[src/rtl/regfile_wb_arbiter_pkg.sv]
`default_nettype none
// ============================================================================
// Module   : regfile_pkg
// Purpose  : Shared widths, index/data types and helpers for regfile writeback.
// Revision : 1.0 - initial release
// ============================================================================
package regfile_pkg;

    localparam int REG_WIDTH_DEF = 64;
    localparam int NUM_REGS_DEF  = 32;
    localparam int NUM_REQ_DEF   = 2;
    localparam int AW_DEF        = $clog2(NUM_REGS_DEF);
    localparam int ZERO_REG      = NUM_REGS_DEF - 1;

    typedef logic [AW_DEF-1:0]        reg_idx_t;
    typedef logic [REG_WIDTH_DEF-1:0] reg_data_t;

    function automatic logic [7:0] sat_inc8(input logic [7:0] v);
        return (v == 8'hFF) ? v : v + 8'd1;
    endfunction

endpackage
`default_nettype wire

[src/rtl/regfile_wb_arbiter_if.sv]
`default_nettype none
// ============================================================================
// Module   : regfile_wb_arbiter_if
// Purpose  : Writeback requester bundle (valid/ready, index, data per source).
// Revision : 1.0 - initial release
// ============================================================================
interface regfile_wb_arbiter_if
    import regfile_pkg::*;
#(
    parameter int NUM_REQ   = NUM_REQ_DEF,
    parameter int AW        = AW_DEF,
    parameter int REG_WIDTH = REG_WIDTH_DEF
);

    logic [NUM_REQ-1:0]           req_valid;
    logic [NUM_REQ*AW-1:0]        req_reg;
    logic [NUM_REQ*REG_WIDTH-1:0] req_data;
    logic [NUM_REQ-1:0]           req_ready;

    modport master (
        output req_valid,
        output req_reg,
        output req_data,
        input  req_ready
    );

    modport slave (
        input  req_valid,
        input  req_reg,
        input  req_data,
        output req_ready
    );

endinterface
`default_nettype wire

[src/rtl/regfile_wb_arbiter_rr_arbiter.sv]
`default_nettype none
// ============================================================================
// Module   : rr_arbiter
// Purpose  : Round-robin single-grant arbiter; pointer moves past each winner.
// Revision : 1.0 - initial release
// ============================================================================
module rr_arbiter
    import regfile_pkg::*;
#(
    parameter  int NUM_REQ = NUM_REQ_DEF,
    localparam int IW      = $clog2(NUM_REQ)
) (
    input  wire logic               clk,
    input  wire logic               reset,
    input  wire logic               enable,
    input  wire logic [NUM_REQ-1:0] req,
    output logic      [NUM_REQ-1:0] grant,
    output logic      [IW-1:0]      grant_idx,
    output logic                    grant_valid
);

    logic [IW-1:0] ptr_q;
    logic [IW-1:0] ptr_d;

    // Reset is folded into the grant so ready stays low while it is held.
    always_comb begin
        logic [IW-1:0] cand;
        cand        = '0;
        grant       = '0;
        grant_idx   = '0;
        grant_valid = 1'b0;
        if (reset && enable) begin
            for (int k = 0; k < NUM_REQ; k++) begin
                cand = IW'((int'(ptr_q) + k) % NUM_REQ);
                if (!grant_valid && req[cand]) begin
                    grant_valid = 1'b1;
                    grant[cand] = 1'b1;
                    grant_idx   = cand;
                end
            end
        end
    end

    always_comb begin
        ptr_d = ptr_q;
        if (grant_valid) begin
            ptr_d = (grant_idx == IW'(NUM_REQ - 1)) ? '0 : grant_idx + IW'(1);
        end
    end

    always_ff @(posedge clk or negedge reset) begin
        if (!reset) begin
            ptr_q <= '0;
        end else begin
            ptr_q <= ptr_d;
        end
    end

endmodule
`default_nettype wire

[src/rtl/regfile_wb_arbiter.sv]
`default_nettype none
// ============================================================================
// Module   : regfile_wb_arbiter
// Purpose  : Shares the regfile write port among writeback sources, drops X31.
// Revision : 1.0 - initial release
// ============================================================================
module regfile_wb_arbiter
    import regfile_pkg::*;
#(
    parameter  int REG_WIDTH = REG_WIDTH_DEF,
    parameter  int NUM_REGS  = NUM_REGS_DEF,
    parameter  int NUM_REQ   = NUM_REQ_DEF,
    localparam int AW        = $clog2(NUM_REGS)
) (
    input  wire logic                 clk,
    input  wire logic                 reset,
    input  wire logic                 enable,
    regfile_wb_arbiter_if.slave       wb,
    input  wire logic [AW-1:0]        ReadRegister1,
    input  wire logic [AW-1:0]        ReadRegister2,
    output logic                      RegWrite,
    output logic      [AW-1:0]        WriteRegister,
    output logic      [REG_WIDTH-1:0] WriteData,
    output logic                      hazard1,
    output logic                      hazard2,
    output logic      [7:0]           drop_count
);

    localparam int            IW       = $clog2(NUM_REQ);
    localparam logic [AW-1:0] ZERO_IDX = AW'(NUM_REGS - 1);

    logic [IW-1:0]        grant_idx;
    logic                 grant_valid;
    logic [AW-1:0]        sel_reg;
    logic [REG_WIDTH-1:0] sel_data;

    logic                 regwrite_q, regwrite_d;
    logic [AW-1:0]        wreg_q,     wreg_d;
    logic [REG_WIDTH-1:0] wdata_q,    wdata_d;
    logic [7:0]           drop_q,     drop_d;

    rr_arbiter #(
        .NUM_REQ (NUM_REQ)
    ) u_rr_arbiter (
        .clk         (clk),
        .reset       (reset),
        .enable      (enable),
        .req         (wb.req_valid),
        .grant       (wb.req_ready),
        .grant_idx   (grant_idx),
        .grant_valid (grant_valid)
    );

    assign sel_reg  = wb.req_reg[int'(grant_idx)*AW +: AW];
    assign sel_data = wb.req_data[int'(grant_idx)*REG_WIDTH +: REG_WIDTH];

    // X31 writes still complete the handshake but never reach the regfile.
    always_comb begin
        regwrite_d = 1'b0;
        wreg_d     = wreg_q;
        wdata_d    = wdata_q;
        drop_d     = drop_q;
        if (grant_valid) begin
            wreg_d     = sel_reg;
            wdata_d    = sel_data;
            regwrite_d = (sel_reg != ZERO_IDX);
            if (sel_reg == ZERO_IDX) begin
                drop_d = sat_inc8(drop_q);
            end
        end
    end

    always_ff @(posedge clk or negedge reset) begin
        if (!reset) begin
            regwrite_q <= 1'b0;
            wreg_q     <= '0;
            wdata_q    <= '0;
            drop_q     <= '0;
        end else begin
            regwrite_q <= regwrite_d;
            wreg_q     <= wreg_d;
            wdata_q    <= wdata_d;
            drop_q     <= drop_d;
        end
    end

    assign RegWrite      = regwrite_q;
    assign WriteRegister = wreg_q;
    assign WriteData     = wdata_q;
    assign drop_count    = drop_q;

    assign hazard1 = regwrite_q && (wreg_q == ReadRegister1);
    assign hazard2 = regwrite_q && (wreg_q == ReadRegister2);

endmodule
`default_nettype wire

[src/flat_wrapper.sv]
// flat-port wrapper written by rule: the top's interface ports become plain ports
module regfile_wb_arbiter_flat import regfile_pkg::*;
#(
    parameter  int REG_WIDTH = REG_WIDTH_DEF,
    parameter  int NUM_REGS  = NUM_REGS_DEF,
    parameter  int NUM_REQ   = NUM_REQ_DEF,
    localparam int AW        = $clog2(NUM_REGS)
)
  (clk, reset, enable, ReadRegister1, ReadRegister2, RegWrite, WriteRegister, WriteData, hazard1, hazard2, drop_count, wb_req_valid, wb_req_reg, wb_req_data, wb_req_ready);
  regfile_wb_arbiter_if #(.NUM_REQ(NUM_REQ), .AW(AW_DEF), .REG_WIDTH(REG_WIDTH)) wb_i ();
  input  wire logic clk;
  input  wire logic reset;
  input  wire logic enable;
  input  wire logic [AW-1:0] ReadRegister1;
  input  wire logic [AW-1:0] ReadRegister2;
  output logic RegWrite;
  output logic      [AW-1:0] WriteRegister;
  output logic      [REG_WIDTH-1:0] WriteData;
  output logic hazard1;
  output logic hazard2;
  output logic      [7:0] drop_count;
  input wire logic [$bits(wb_i.req_valid)-1:0] wb_req_valid;
  input wire logic [$bits(wb_i.req_reg)-1:0] wb_req_reg;
  input wire logic [$bits(wb_i.req_data)-1:0] wb_req_data;
  output wire logic [$bits(wb_i.req_ready)-1:0] wb_req_ready;
  assign wb_i.req_valid = wb_req_valid;
  assign wb_i.req_reg = wb_req_reg;
  assign wb_i.req_data = wb_req_data;
  assign wb_req_ready = wb_i.req_ready;
  regfile_wb_arbiter #(.REG_WIDTH(REG_WIDTH), .NUM_REGS(NUM_REGS), .NUM_REQ(NUM_REQ)) u_core (.clk(clk), .reset(reset), .enable(enable), .wb(wb_i), .ReadRegister1(ReadRegister1), .ReadRegister2(ReadRegister2), .RegWrite(RegWrite), .WriteRegister(WriteRegister), .WriteData(WriteData), .hazard1(hazard1), .hazard2(hazard2), .drop_count(drop_count));
endmodule
[config.mk]
export PLATFORM = asap7
export DESIGN_NAME = regfile_wb_arbiter_flat
export DESIGN_NICKNAME = d
export VERILOG_FILES = /design/src/rtl/regfile_wb_arbiter_pkg.sv /design/src/rtl/regfile_wb_arbiter_if.sv /design/src/rtl/regfile_wb_arbiter_rr_arbiter.sv /design/src/rtl/regfile_wb_arbiter.sv /design/src/flat_wrapper.sv
export SDC_FILE = /design/constraint.sdc
export NUM_CORES = 1
export LEC_CHECK = 0
export ABC_AREA = 1
export BUFFER_PORTS_ARGS = -buffer_cell BUFx2_ASAP7_75t_R
export CAP_MARGIN = 20
export CORE_ASPECT_RATIO = 1.1
export CORE_MARGIN = 2
export CORE_UTILIZATION = 49
export CORNER = BC
export DETAILED_ROUTE_END_ITERATION = 16
export PLACE_DENSITY_LB_ADDON = 0.15
export SLEW_MARGIN = 10
export SYNTH_ARGS = -nofsm -noshare
export SYNTH_HDL_FRONTEND = slang
export SYNTH_SLANG_ARGS = --single-unit
[constraint.sdc]
# times in ps, capacitances in fF
create_clock -name clk -period 250 [get_ports clk]
set_input_delay 37.5 -clock clk [delete_from_list [all_inputs] [get_ports clk]]
set_output_delay 37.5 -clock clk [all_outputs]
set_load 10 [all_outputs]
# ---- Yosys cells after proc, flatten, opt, wreduce, memory -nomap -nowiden
# Index checks and enable logic that the tools add are counted.
dict set report classes {
  add_sub_neg 3
  mul 1
  magnitude_cmp 4
  eq_ne 5
  shifts 2
  n_mux 21
  bitwise_logic 2
  reduce_logical 8
}
# op count
set ops {}
lappend ops {{128-bit by 8-bit indexed part select with 64-bit output} 1}
lappend ops {{10-bit by 32-bit indexed part select with 5-bit output} 1}
lappend ops {{1-bit two-way mux} 15}
lappend ops {{5-bit == test} 2}
lappend ops {{8-bit by 1-bit adder with 8-bit output, second input constant} 1}
lappend ops {{8-bit == test, second input constant} 1}
lappend ops {{2-bit two-way mux} 4}
lappend ops {{1-bit logical AND} 6}
lappend ops {{5-bit == test, second input constant} 1}
lappend ops {{5-bit != test, second input constant} 1}
lappend ops {{1-bit by 2-bit < comparator with 1-bit output, second input constant} 2}
lappend ops {{1-bit by 3-bit multiplier with 4-bit output, second input constant} 1}
lappend ops {{3-bit AND reduction} 1}
lappend ops {{1-bit adder, second input constant} 2}
lappend ops {{1-bit demux with 1-bit select} 2}
lappend ops {{1-bit greater-or-equal comparator, second input constant} 2}
lappend ops {{2-bit OR} 1}
lappend ops {{1-bit logical NOT} 1}
lappend ops {{1-bit inverter} 1}
dict set report word_totals {
  ff_bits 79
  inputBits 153
  out_inout_bits 82
  elab_cells 51
}

# ---- Longest topological paths before layout
# Gate-level depths: netlist of run 1.
dict set report depth {
  ltp_word 12
  mapped_depth 10
  ltp_nobuf 10
}

# ---- Modules after synthesis
# From an unflattened synthesis of run 1, not the netlist that was laid out.
dict set report unflattened {
  hier_cells 478
  hier_area_um2 64.823
}
# module instances cells_each area_each_um2 seq_area_each_um2
set modules_own_cells {}
lappend modules_own_cells {regfile_wb_arbiter 1 464 63.277 29.568}
lappend modules_own_cells {rr_arbiter 1 14 1.545 0.379}

# ---- Worst setup path after synthesis of run 1
# Ideal clock, no wire load.
dict set report synth_path {
  path_type {reg-to-output}
  start {register u_core.u_rr_arbiter.ptr_q}
  end {output port wb_req_ready[0]}
  arrival_ps 186.7
  t_required_ps 212.5
  slack_ps 25.8
  stages_incl_launch_ff 7
  n_path_buf 2
  path_cell_list {DFFASRHQNx1 > NAND2x2 > INVx4 > NOR2x2 > BUFx3 > BUFx3 > NOR2x1}
}
dict set report synth_between {
  elab_chain_len 9
  word_cells_on_any_way 24
  classes_between {add/sub: 1; order compare: 4; mux: 14; bitwise: 1; reduce/logical: 4}
}
# item line_no
set synth_lines {}
lappend synth_lines {{start: declaration} regfile_wb_arbiter_rr_arbiter.sv:22} ;# logic [IW-1:0] ptr_q;
lappend synth_lines {{start signal: assignment} regfile_wb_arbiter_rr_arbiter.sv:55} ;# ptr_q <= ptr_d;
lappend synth_lines {{1-bit by 2-bit < comparator with 1-bit output (not written as such) or 1-bit greater-or-equal comparator (tied branches)} regfile_wb_arbiter_rr_arbiter.sv:37} ;# grant[cand] = 1'b1;
lappend synth_lines {{1-bit logical AND (not written as such)} regfile_wb_arbiter_rr_arbiter.sv:37}
lappend synth_lines {{1-bit two-way mux (not written as such)} regfile_wb_arbiter_rr_arbiter.sv:37}
lappend synth_lines {{1-bit demux with 1-bit select} regfile_wb_arbiter_rr_arbiter.sv:37}
lappend synth_lines {{2-bit two-way mux} regfile_wb_arbiter_rr_arbiter.sv:35} ;# if (!grant_valid && req[cand]) begin
lappend synth_lines {{2-bit two-way mux} regfile_wb_arbiter_rr_arbiter.sv:32} ;# if (reset && enable) begin
lappend synth_lines {{2-bit OR (no line)} n/a}
lappend synth_lines {{2-bit two-way mux *} regfile_wb_arbiter_rr_arbiter.sv:35}
lappend synth_lines {{2-bit two-way mux *} regfile_wb_arbiter_rr_arbiter.sv:32}
lappend synth_lines {{end: declaration} flat_wrapper.sv:25} ;# output wire logic [$bits(wb_i.req_ready)-1:0] wb_req_ready;
# Every way passes the cells marked *; elsewhere a longest branch is shown, timed or not. The select of a mux whose other input is x is not followed.

# ---- Final worst setup path of run 1
dict set report layout_path {
  start {register u_core.u_rr_arbiter.ptr_q}
  end {register u_core.wdata_q[43] (netlist: u_core.WriteData[43])}
}
dict set report layout_between {
  elab_chain_len 9
  word_cells_on_any_way 15
  classes_between {add/sub: 1; shift: 1; mux: 11; reduce/logical: 2}
}
# item line_no
set layout_lines {}
lappend layout_lines {{1-bit two-way mux (not written as such) (2 in series)} regfile_wb_arbiter_rr_arbiter.sv:35}
lappend layout_lines {{1-bit two-way mux} regfile_wb_arbiter_rr_arbiter.sv:35}
lappend layout_lines {{1-bit two-way mux} regfile_wb_arbiter_rr_arbiter.sv:32}
lappend layout_lines {{1-bit logical NOT} regfile_wb_arbiter_rr_arbiter.sv:35}
lappend layout_lines {{1-bit logical AND} regfile_wb_arbiter_rr_arbiter.sv:35}
lappend layout_lines {{1-bit two-way mux} regfile_wb_arbiter_rr_arbiter.sv:35}
lappend layout_lines {{1-bit two-way mux} regfile_wb_arbiter_rr_arbiter.sv:32}
lappend layout_lines {{128-bit by 8-bit indexed part select with 64-bit output} regfile_wb_arbiter.sv:55} ;# assign sel_data = wb.req_data[int'(grant_idx)*REG_WIDTH +: REG_WIDTH];
lappend layout_lines {{end signal: assignment} regfile_wb_arbiter.sv:82} ;# wdata_q <= wdata_d;
lappend layout_lines {{end: declaration} regfile_wb_arbiter.sv:39} ;# logic [REG_WIDTH-1:0] wdata_q, wdata_d;
# Several ways; a longest one is shown, not always the timed one. The select of a mux whose other input is x is not followed.
# A chain may end at the register's enable or synchronous reset.

==> results of run 1 <==
[area by class of cell]
type | instances | area, sq um
inverter | 95 | 4.26
clock inverter | 3 | 0.277
timing repair buffer | 251 | 19.0
fill | 768 | 40.0
sequential | 79 | 29.9
multi-input combinational | 286 | 29.1
clock buffer | 13 | 1.63
tap | 88 | 2.57
tie | 79 | 3.46
[cell usage after synthesis, drive strengths merged]
cell and count:
NAND3 13, AND3 2, NOR2 13, TIEHI 1, AOI21 1, NAND2 19
XOR2 15, AND2 4, INV 95, AND4 2, AO21 136, DFFASRHQN 79
BUF 30, OA21 64, OAI21 17
[logic make-up after synthesis]
family                 count (synthesis)
buffers and inverters                125
flip-flops                            79
AND/OR/NAND/NOR                       53
XOR/XNOR                              15
other                                  1
AO/OA/AOI/OAI                        218
[stage by stage]
| step | setup slack [ps] | utilization, % | hold slack [ps] | instances |
|---|---|---|---|---|
| after detailed placement | 21.4 | 67.3 | 37.3 | 873 |
| after global placement | 24.6 | 67.3 | 36.8 | 873 |
| final | 13.1 | 69.3 | 10.6 | 894 |
| after global routing | 4.21 | 69.3 | 8.19 | 894 |
| after floorplan | 25.8 | - | 20.6 | 569 |
| after CTS | 4.97 | 69.1 | 9.92 | 892 |
[critical path, cell delays in order (launching register included)]
cell	delay, ps
DFFASRHQNx1	51
NAND2x2	12
INVx4	14
NOR2x2	16
BUFx3	19
INVx2	9
BUFx3	31
AO21x1	26
OA21x2	16
[flip-flops by register name, indices dropped and copies added (netlist names)]
register and cells:
u_core.u_rr_arbiter.ptr_q 1, u_core.drop_count 8, u_core.WriteRegister 5, u_core.WriteData 64, u_core.RegWrite 1
[routing by layer]
| metal | vias up | GRT usage (%) | routed length (um) |
|---|---|---|---|
| M1 | 2127 | - | - |
| M2 | 2950 | 18.1 | 605 |
| M3 | 448 | 17.5 | 850 |
| M4 | 160 | 4.64 | 255 |
| M5 | 0 | 7.02 | 237 |
| M6 | 0 | 0 | 0 |
| M7 | - | 0 | 0 |
[power breakdown]
| group | internal, W | total (W) | switching, W | leakage, nW |
|---|---|---|---|---|
| logic | 0.000248 | 0.000704 | 0.000457 | 33.8 |
| clock network | 0.000171 | 0.000341 | 0.000170 | 1.55 |
| registers | 0.000504 | 0.000535 | 0.0000305 | 9.48 |
| total | 0.000923 | 0.00158 | 0.000657 | 44.9 |
[worst min path at each step]
stage / startpoint / end / cells past startpoint
floorplan: reset / u_core.RegWrite / 0
global placement: u_core.drop_count[7] / u_core.drop_count[7] / 1
detailed placement: u_core.drop_count[7] / u_core.drop_count[7] / 1
CTS: wb_req_data[15] / u_core.WriteData[15] / 3
global route: wb_req_data[11] / u_core.WriteData[11] / 3
finish: wb_req_data[15] / u_core.WriteData[15] / 3
[what timing repair did]
item | CTS | global route
pin swaps | 1 | 1
setup endpoints to repair | 1 | 1
hold buffers | 2 | 0
setup buffers | 1 | 2
gates resized for setup | 6 | 2
endpoints found under the hold margin | 1 | 0
==> impl_results.rst, run 1 <==
.. list-table::
   :header-rows: 1

   * - Metric
     - Value
   * - Antenna Diode Count
     - 0
   * - Root Buffer Master
     - BUFx4
   * - Hold/Removal Path Class
     - primary input to flip-flop
   * - Pins Over Slew Limit
     - 0
   * - Worst Reg-to-Reg Cells
     - 8
   * - Vias in the first global route
     - around 5.6k
   * - Total power after layout
     - roughly 0.0016 W
   * - Most frequent cells in the layout
     - BUFx2 (236), AO21x1 (135), INVx1 (90)
   * - Worst R2R Setup Slack
     - approximately 13 ps
   * - Xor-xnor portion of the synthesized cell area
     - under 10%
   * - Hold violation count in the final report
     - 0
   * - Status
     - finished clean
   * - Mean area per synthesized cell
     - around 0.13 sq um
   * - Vias after detailed routing
     - between 5k and 6k
   * - FP Rows
     - 44
   * - Worst VDD drop
     - approximately 0.0085 V
   * - Number of maximum-capacitance constraint violations
     - 0
   * - Slew at the pin closest to its max-slew limit
     - approximately 120 ps
   * - Wire length per cell after detailed routing
     - 2.18 um
   * - Number of clock buffers inserted by TritonCTS
     - 9
   * - Effective utilization at floorplan
     - between 50% and 60%
   * - Global-route congestion overflow total
     - 0
   * - Proportion of layout cells with a drive suffix above 1
     - 45.2%
   * - Main combinational cell family by area after synthesis
     - compound AO/OA/AOI/OAI gates
   * - Floorplan die height
     - approximately 16 um
   * - Maximum number of pins on one net before global-route repair
     - a little under 80
   * - Power density of the placed cells
     - approximately 18000 mW/mm^2
   * - Area fraction of the dominant cell type after synthesis
     - a little under half
   * - Area share of fa/ha/maj cells after synthesis
     - 0%
   * - Critical path endpoint category
     - flip-flop
   * - Leading cell type in the layout, fill and taps excluded
     - BUFx2
   * - Number of design-rule violations left by the first detailed-router iteration
     - 119
   * - Leading area contributor after synthesis
     - DFFASRHQNx1
   * - Number of placed I/O pins
     - roughly 240
   * - Die span in x
     - about 15 um
   * - H-Tree Level Count
     - 3
   * - Required time reported for the critical path endpoint
     - 283 ps
   * - Max Buffers Root-to-Sink
     - 2
   * - Upper clock frequency limit
     - 4220 MHz
   * - Worst Setup SP
     - u_core.u_rr_arbiter.ptr_q
   * - Worst Path Arrival
     - about 270 ps
   * - Sequential-to-total area share from yosys stat
     - between 40% and 50%
   * - Total Nets Final
     - ~950
   * - Period minus WS final
     - 237 ps
   * - Post-route clock skew
     - approximately 2.8 ps
   * - Global-route total usage across every layer
     - about a tenth
   * - Launch point of the worst reg-to-reg path
     - u_core.u_rr_arbiter.ptr_q
   * - Number of warning messages in the yosys log
     - 1
   * - Clock latency on the worst-skew pair
     - between 40 and 50 ps
   * - First-pass GRT wire length
     - 2.97 mm
   * - Final clock period utilization by the worst path
     - 94.7%
   * - Area share of and/or/nand/nor cells after synthesis
     - about a tenth
   * - Area of the core
     - 130 sq um
   * - DRC violation count after routing
     - 0
   * - Synthesized cell area
     - 65.6 sq um
   * - Worst setup path endpoint
     - u_core.WriteData[43]
   * - Number of distinct standard cells referenced by the synthesized netlist
     - 22
   * - Post-DRT Antenna Nets
     - 0
   * - Full die area
     - around 240 sq um
   * - RSZ-0062 raised after global routing
     - false
   * - Routed WL
     - approximately 1.9 mm
   * - Vias per std cell
     - around 6.4
   * - Standby leakage power
     - about 45 nW
   * - Number of iterations in the first detailed-routing pass
     - 4
   * - Register clock-pin slew on the reported worst setup and hold paths
     - between 20 and 25 ps
   * - TritonCTS clock tree
     - done
   * - Post-route setup TNS
     - 0 ps
   * - Max transition margin
     - 63.5%
   * - Endpoint of the worst register-to-register path
     - u_core.WriteData[43]
   * - Post-synthesis compound-gate area fraction
     - a little under a third
   * - Cell area after placement
     - between 80 and 90 sq um
   * - Synth area leaders
     - DFFASRHQNx1 (46%), AO21x1 (18%), OA21x2 (10%)
   * - Final HPWL DP
     - between 1.5 and 2 mm
   * - Kind of start point of the critical path
     - flip-flop
   * - Gpl congestion
     - approximately 0.54
   * - Finish-stage setup viols
     - 0
   * - Area of all placed cells without fillers
     - approximately 90 sq um
   * - Input/output buffers
     - 234
   * - Number of sinks handled by clock tree synthesis
     - 79
   * - Worst-path maximum fanout
     - 45
   * - WS Path Type
     - flip-flop to flip-flop
   * - Synth Instances
     - roughly 500
   * - Area growth syn-to-layout
     - 37.5%
   * - Seq cells post-synth
     - just under 80
Power figures use the tool's default switching activity.
==> run 2: changes to the inputs <==
--- a/config.mk
+++ b/config.mk
@@ -5,15 +5,15 @@
 export SDC_FILE = /design/constraint.sdc
 export NUM_CORES = 1
 export LEC_CHECK = 0
-export ABC_AREA = 1
 export BUFFER_PORTS_ARGS = -buffer_cell BUFx2_ASAP7_75t_R
 export CAP_MARGIN = 20
 export CORE_ASPECT_RATIO = 1.1
 export CORE_MARGIN = 2
-export CORE_UTILIZATION = 49
+export CORE_UTILIZATION = 50
 export CORNER = BC
 export DETAILED_ROUTE_END_ITERATION = 16
 export PLACE_DENSITY_LB_ADDON = 0.15
+export SKIP_LAST_GASP = 1
 export SLEW_MARGIN = 10
 export SYNTH_ARGS = -nofsm -noshare
 export SYNTH_HDL_FRONTEND = slang
==> impl_results.rst, run 2 <==
.. list-table::
   :header-rows: 1

   * - Metric
     - Value
   * - Post-DRT Antenna Nets
     - 0 (unchanged)
   * - Routed WL
     - 2.10 mm (was 1.95 mm)
   * - Die span in x
     - 15.2 um (was 15.0 um)
   * - Leading cell type in the layout, fill and taps excluded
     - BUFx2 (unchanged)
   * - Floorplan die height
     - 16.3 um (was 16.1 um)
   * - Power density of the placed cells
     - 18700 mW/mm^2 (was 17500 mW/mm^2)
   * - Number of maximum-capacitance constraint violations
     - 0 (unchanged)
   * - Hold bufs inserted after CTS
     - 1 (was 2)
   * - Vias after detailed routing
     - 6339 (was 5685)
   * - WS Path Type
     - flip-flop to output port (was flip-flop to flip-flop)
   * - Number of warning messages in the yosys log
     - 1 (unchanged)
   * - Post-synth ARST share
     - 100% (unchanged)
   * - RSZ-0062 raised after global routing
     - false (unchanged)
   * - Antenna Diode Count
     - 0 (unchanged)
   * - Global-route congestion overflow total
     - 0 (unchanged)
   * - Worst-path maximum fanout
     - 4 (was 45)
   * - Input/output buffers
     - 234 (unchanged)
   * - Clock latency on the worst-skew pair
     - 47 ps (about the same)
   * - Critical path endpoint category
     - output port (was flip-flop)
   * - Period minus WS final
     - 236 ps (was 237 ps)
   * - Synth Instances
     - 538 (was 491)
   * - Leading area contributor after synthesis
     - DFFASRHQNx1 (unchanged)
   * - H-Tree Level Count
     - 3 (unchanged)
   * - Most frequent cells in the layout
     - BUFx2 (237), AO21x1 (136), INVx1 (85) (was BUFx2 (236), AO21x1 (135), INVx1 (90))
   * - Gpl congestion
     - 0.581 (was 0.541)
   * - Largest register FFs
     - 64 (unchanged)
   * - Maximum number of pins on one net before global-route repair
     - 72 (was 79)
   * - DRC violation count after routing
     - 0 (unchanged)
   * - Sequential-to-total area share from yosys stat
     - 43.6% (was 45.6%)
   * - Wire length per cell after detailed routing
     - 2.28 um (was 2.18 um)
   * - Leading cell type by number of instances after synthesis
     - AO21x1 (unchanged)
   * - Proportion of layout cells with a drive suffix above 1
     - 43.4% (was 45.2%)
   * - Hold/Removal Path Class
     - primary input to async pin (was primary input to flip-flop)
   * - Predominant post-synthesis flop cell
     - DFFASRHQNx1 (unchanged)
   * - Seq cells post-synth
     - 79 (unchanged)
   * - Number of sinks handled by clock tree synthesis
     - 79 (unchanged)
   * - Number of distinct standard cells referenced by the synthesized netlist
     - 27 (was 22)
   * - TritonCTS clock tree
     - done (unchanged)
   * - Full die area
     - 247 sq um (was 243 sq um)
   * - Final clock period utilization by the worst path
     - 94.3% (was 94.7%)
   * - Register clock-pin slew on the reported worst setup and hold paths
     - 19 ps (was 20 ps)
   * - Synthesized cell area
     - 68.6 sq um (was 65.6 sq um)
   * - FP Rows
     - 44 (unchanged)
   * - Area fraction of the dominant cell type after synthesis
     - 43.6% (was 45.6%)
   * - Synth area leaders
     - DFFASRHQNx1 (44%), AO21x1 (17%), OA21x2 (11%) (was DFFASRHQNx1 (46%), AO21x1 (18%), OA21x2 (10%))
   * - Status
     - finished clean (unchanged)
   * - Total Nets Final
     - 984 (was 954)
   * - Number of buffers added for setup after CTS
     - 0 (was 1)
   * - Finish-stage setup viols
     - 0 (unchanged)
   * - Vias in the first global route
     - 5922 (was 5563)
   * - Leading post-synthesis cells by instance count
     - AO21x1 (136), INVx1 (85), DFFASRHQNx1 (79), OA21x2 (72), OR3x1 (66) (was AO21x1 (136), INVx1 (91), DFFASRHQNx1 (79), OA21x2 (64), BUFx2 (27))
   * - Fill cell count
     - 767 (was 768)
   * - First-pass GRT wire length
     - 3.13 mm (was 2.97 mm)
   * - Number of iterations in the first detailed-routing pass
     - 4 (unchanged)
   * - Post-route setup TNS
     - 0 ps (unchanged)
   * - Hold violation count in the final report
     - 0 (unchanged)
   * - Sequence of cells on the critical path
     - AO22x1 > OR4x1 > INVx1 > AND2x2 > BUFx2 (was NAND2x2 > INVx4 > NOR2x2 > BUFx3 > INVx2 > BUFx3 > AO21x1 > OA21x2)
   * - Number of placed I/O pins
     - 235 (unchanged)
   * - Upper clock frequency limit
     - 4240 MHz (was 4220 MHz)
   * - Max Buffers Root-to-Sink
     - 2 (unchanged)
   * - Slew at the pin closest to its max-slew limit
     - 169 ps (was 117 ps)
   * - Worst Path Arrival
     - 198 ps (was 270 ps)
   * - Pins Over Slew Limit
     - 0 (unchanged)
   * - Area growth syn-to-layout
     - 34.4% (was 37.5%)
   * - Number of clock buffers inserted by TritonCTS
     - 9 (unchanged)
   * - Slowest stage cell on the critical path
     - DFFASRHQNx1 (unchanged)
   * - Post-route clock skew
     - 3.06 ps (was 2.83 ps)
   * - Max transition margin
     - 47.1% (was 63.5%)
   * - Mean area per synthesized cell
     - 0.128 sq um (was 0.134 sq um)
   * - Kind of start point of the critical path
     - flip-flop (unchanged)
   * - Final HPWL DP
     - 1.61 mm (was 1.58 mm)
   * - Root Buffer Master
     - BUFx4 (unchanged)
   * - Area of the core
     - 132 sq um (was 130 sq um)
   * - Critical path's largest stage delay
     - 53 ps (was 51 ps)
   * - Tightest hold margin
     - 12.8 ps (was 10.6 ps)
   * - Required time reported for the critical path endpoint
     - 213 ps (was 283 ps)
   * - Standby leakage power
     - 47.8 nW (was 44.9 nW)
   * - Number of cells upsized or downsized after cts
     - 0 (was 6)
   * - Worst VDD drop
     - 0.00890 V (was 0.00854 V)
   * - Effective utilization at floorplan
     - 52.2% (was 50.4%)
   * - Vias per std cell
     - 6.87 (was 6.36)
   * - Global-route total usage across every layer
     - 9.90% (was 9.54%)
   * - Number of design-rule violations left by the first detailed-router iteration
     - 165 (was 119)
==> run 2: path summary, 6_finish.rpt <==
| path | cells past startpoint | end | slack, ps | from |
|---|---|---|---|---|
| worst max-delay path | 5 | hazard1 | 14 | u_core.WriteRegister[1] |
| min in group clk | 3 | u_core.WriteRegister[2] | 18 | wb_req_reg[2] |
| worst min register to register | 1 | u_core.drop_count[3] | 43 | u_core.drop_count[3] |
| max in group asynchronous | 5 | u_core.WriteData[16] | 133 | reset |
| worst min-delay path | 3 | u_core.WriteData[37] | 13 | reset |
| worst max register to register | 5 | u_core.WriteData[7] | 30 | u_core.u_rr_arbiter.ptr_q |
==> run 2: through the flow <==
stage	instance area [sq um]	setup slack [ps]	instances	power [W]	utilization, %
floorplan	72.0	65.8	616	0.00120	-
global placement	90.0	43.5	905	0.00140	68.4
detailed placement	90.0	40.8	905	0.00141	68.4
CTS	91.8	14.6	921	0.00173	69.8
global route	92.2	9.22	923	0.00177	70.1
finish	92.2	14.2	923	0.00172	70.1
==> run 2: final cells by class <==
class                   instances  area (sq um)  area share, %
repair buffers                249          19.0           20.6
inverters                      85          3.72           4.03
tie cells                      79          3.46           3.75
clock buffers                  13          1.63           1.77
clock inverters                 2         0.146          0.158
multi-input cells             328          31.7           34.4
well taps                      88          2.57           2.78
flip-flops and latches         79          29.9           32.5
==> run 2: cell families (layout without fill, tap and decap cells) <==
logic type | after synthesis | count (layout) | share of synthesized area [%]
xor gates and xnor gates | 14 | 14 | 3.42
and+or+nand+nor | 94 | 94 | 12.4
AOI/OAI and AO/OA | 220 | 220 | 30.2
other | 1 | 79 | 0.0637
buffers and inverters | 130 | 349 | 10.3
DFF | 79 | 79 | 43.6
==> run 2: metal layers <==
layer / vias to the layer above / GRT usage, % / wire, um
M1: 2306 / - / -
M2: 3283 / 19.3 / 644
M3: 602 / 18.1 / 928
M4: 148 / 6.41 / 346
M5: 0 / 5.23 / 180
M6: 0 / 0 / 0
M7: - / 0 / 0
==> run 2: power breakdown <==
group / internal [W] / total [W] / switching (W)
logic: 0.000289 / 0.000813 / 0.000524
clock network: 0.000167 / 0.000328 / 0.000161
registers: 0.000536 / 0.000583 / 0.0000471
total: 0.000992 / 0.00172 / 0.000732
==> run 2: worst max-delay path: cells and delay by family, from the launching register on <==
family | cells | cell delay, ps
flops | 1 | 53
simple gates | 2 | 40
buf+inv | 2 | 32
compound gates | 1 | 25
==> run 3: changes to the inputs <==
--- a/config.mk
+++ b/config.mk
@@ -8,9 +8,10 @@
 export BUFFER_PORTS_ARGS = -buffer_cell BUFx2_ASAP7_75t_R
 export CAP_MARGIN = 20
 export CORE_ASPECT_RATIO = 1.1
-export CORE_MARGIN = 2
-export CORE_UTILIZATION = 50
+export CORE_MARGIN = 1
+export CORE_UTILIZATION = 51
 export CORNER = BC
+export CTS_BUF_LIST = BUFx2_ASAP7_75t_R BUFx4_ASAP7_75t_R BUFx8_ASAP7_75t_R
 export DETAILED_ROUTE_END_ITERATION = 16
 export PLACE_DENSITY_LB_ADDON = 0.15
 export SKIP_LAST_GASP = 1
==> impl_results.rst, run 3 (same netlist as run 2, synthesis figures left out) <==
.. list-table::
   :header-rows: 1

   * - Metric
     - Value
   * - Finish-stage setup viols
     - 0 (unchanged)
   * - Post-route clock skew
     - 3.23 ps (was 3.06 ps)
   * - Pins Over Slew Limit
     - 0 (unchanged)
   * - Number of placed I/O pins
     - 235 (unchanged)
   * - Post-Place Cells
     - 909 (was 905)
   * - WS Path Type
     - flip-flop to output port (unchanged)
   * - RSZ-0062 raised after global routing
     - false (unchanged)
   * - Number of design-rule violations left by the first detailed-router iteration
     - 166 (was 165)
   * - Critical path's largest stage delay
     - 53 ps (about the same)
   * - Max transition margin
     - 64.5% (was 47.1%)
   * - Vias per std cell
     - 6.71 (was 6.87)
   * - Hold/Removal Path Class
     - primary input to async pin (unchanged)
   * - Hold violation count in the final report
     - 0 (unchanged)
   * - Number of sinks handled by clock tree synthesis
     - 79 (unchanged)
   * - Period minus WS final
     - 238 ps (was 236 ps)
   * - Slowest stage cell on the critical path
     - DFFASRHQNx1 (unchanged)
   * - Slew at the pin closest to its max-slew limit
     - 114 ps (was 169 ps)
   * - TritonCTS clock tree
     - done (unchanged)
   * - Area growth syn-to-layout
     - 33.4% (was 34.4%)
   * - Gpl congestion
     - 0.561 (was 0.581)
   * - Max Buffers Root-to-Sink
     - 2 (unchanged)
   * - M2 Resource Use GR
     - 25.4% (was 19.3%)
   * - Global-route total usage across every layer
     - 12.0% (was 9.90%)
   * - Status
     - finished clean (unchanged)
   * - Upper clock frequency limit
     - 4200 MHz (was 4240 MHz)
   * - Leading cell type in the layout, fill and taps excluded
     - BUFx2 (unchanged)
   * - Category of cells accounting for the largest share of critical-path delay
     - flip-flops (unchanged)
   * - Worst VDD drop
     - 0.00684 V (was 0.00890 V)
   * - Kind of start point of the critical path
     - flip-flop (unchanged)
   * - GR peak layer
     - M2 (unchanged)
   * - Root Buffer Master
     - BUFx4 (unchanged)
   * - Combined buffer and inverter count along the critical path
     - 2 (unchanged)
   * - Number of iterations in the first detailed-routing pass
     - 3 (was 4)
   * - Number of buffers added for setup after CTS
     - 0 (unchanged)
   * - Effective utilization at floorplan
     - 52.4% (was 52.2%)
   * - Full die area
     - 185 sq um (was 247 sq um)
   * - Total Nets Final
     - 987 (was 984)
   * - Antenna Diode Count
     - 0 (unchanged)
   * - GRT M3 Usage
     - 22.7% (was 18.1%)
   * - Maximum number of pins on one net before global-route repair
     - 70 (was 72)
   * - H-Tree Level Count
     - 3 (unchanged)
   * - Total power after layout
     - 0.00165 W (was 0.00172 W)
   * - Post-route setup TNS
     - 0 ps (unchanged)
   * - Wire length per cell after detailed routing
     - 1.97 um (was 2.28 um)
   * - Global-route congestion overflow total
     - 0 (unchanged)
   * - DRC violation count after routing
     - 0 (unchanged)
   * - First-pass GRT wire length
     - 2.83 mm (was 3.13 mm)
   * - FP Rows
     - 44 (unchanged)
   * - Worst Path Arrival
     - 201 ps (was 198 ps)
   * - Worst-path maximum fanout
     - 3 (was 4)
   * - Die span in x
     - 13.1 um (was 15.2 um)
   * - Clock latency on the worst-skew pair
     - 47 ps (about the same)
   * - Register clock-pin slew on the reported worst setup and hold paths
     - 17 ps (was 19 ps)
   * - Post-DRT Antenna Nets
     - 0 (unchanged)
   * - Largest register FFs
     - 64 (unchanged)
   * - Required time reported for the critical path endpoint
     - 213 ps (about the same)
   * - Power density of the placed cells
     - 18000 mW/mm^2 (was 18700 mW/mm^2)
   * - Vias after detailed routing
     - 6220 (was 6339)
   * - Vias in the first global route
     - 5958 (was 5922)
   * - Sequence of cells on the critical path
     - XNOR2x2 > OR4x1 > INVx1 > AND2x2 > BUFx2 (was AO22x1 > OR4x1 > INVx1 > AND2x2 > BUFx2)
   * - Most frequent cells in the layout
     - BUFx2 (238), AO21x1 (136), INVx1 (85) (was BUFx2 (237), AO21x1 (136), INVx1 (85))
   * - Proportion of layout cells with a drive suffix above 1
     - 43.6% (was 43.4%)
   * - Routed WL
     - 1.82 mm (was 2.10 mm)
   * - Floorplan die height
     - 14.2 um (was 16.3 um)
   * - M4 track demand over resource
     - 5.56% (was 6.41%)
   * - Number of standard cells in the layout, taps in and fillers out
     - 927 (was 923)
   * - Final HPWL DP
     - 1.41 mm (was 1.61 mm)
   * - Number of maximum-capacitance constraint violations
     - 0 (unchanged)
   * - Area of the core
     - 131 sq um (was 132 sq um)
   * - Standby leakage power
     - 46.8 nW (was 47.8 nW)
   * - Critical path endpoint category
     - output port (unchanged)
   * - Tightest hold margin
     - 16.3 ps (was 12.8 ps)
   * - Input/output buffers
     - 234 (unchanged)
   * - Number of clock buffers inserted by TritonCTS
     - 9 (unchanged)
   * - Final clock period utilization by the worst path
     - 95.3% (was 94.3%)
## run 3: changes by cell type in the layout (fill, tap and decap cells not counted)
cell and delta:
INVx3 -2, BUFx6f -5, BUFx16f -1, BUFx3 +9, BUFx8 -1, BUFx12 -2, BUFx2 +1, INVx2 +5
## run 3: area by class of cell
cell class | count | area [sq um]
fillers | 746 | 39.3
multi-input cells | 328 | 31.7
flip-flops and latches | 79 | 29.9
repair buffers | 252 | 18.8
inverters | 85 | 3.72
tie cells | 79 | 3.46
well taps | 88 | 2.57
clock buffers | 11 | 1.06
clock inverters | 5 | 0.292
## run 3: worst register-to-register path, stage by stage, from the launching register on
cell	delay (ps)
DFFASRHQNx1	51
AND2x2	30
BUFx3	29
OR3x1	57
AO21x1	16
OA21x2	13
## run 3: power breakdown
group	total, W	internal [W]	switching [W]
combinational	0.000805	0.000286	0.000519
sequential	0.000585	0.000536	0.0000490
clock	0.000262	0.000102	0.000159
total	0.00165	0.000925	0.000727
## run 3: routing by layer
layer,routed length (um),vias to the layer above
M7,0,-
M6,0,0
M5,133,0
M4,280,134
M3,841,557
M2,566,3216
M1,-,2313
## run 3: repair_timing
item	CTS	global route
hold endpoints to repair	1	0
hold buffers	2	0
resized for setup	0	0
## run 3: through the flow
step / setup slack, ps / cell area, sq um / util, %
2_1_floorplan: 65.8 / 72.0 / -
3_3_place_gp: 43.6 / 90.0 / 68.8
3_5_place_dp: 40.1 / 90.0 / 68.8
4_1_cts: 12.8 / 91.5 / 70.0
5_1_grt: 7.10 / 91.5 / 70.0
6_report: 11.9 / 91.5 / 70.0
## run 3: final timing paths
path | startpoint | end | slack, ps | depth (start not counted)
max in group asynchronous | reset | u_core.WriteData[8] | 181 | 3
hold / removal | reset | u_core.WriteData[31] | 16 | 3
setup / recovery | u_core.WriteRegister[0] | hazard1 | 12 | 5
min in group clk | wb_req_reg[3] | u_core.WriteRegister[3] | 18 | 3
setup reg to reg | u_core.u_rr_arbiter.ptr_q | u_core.WriteData[30] | 48 | 5
hold reg to reg | u_core.drop_count[3] | u_core.drop_count[3] | 45 | 1
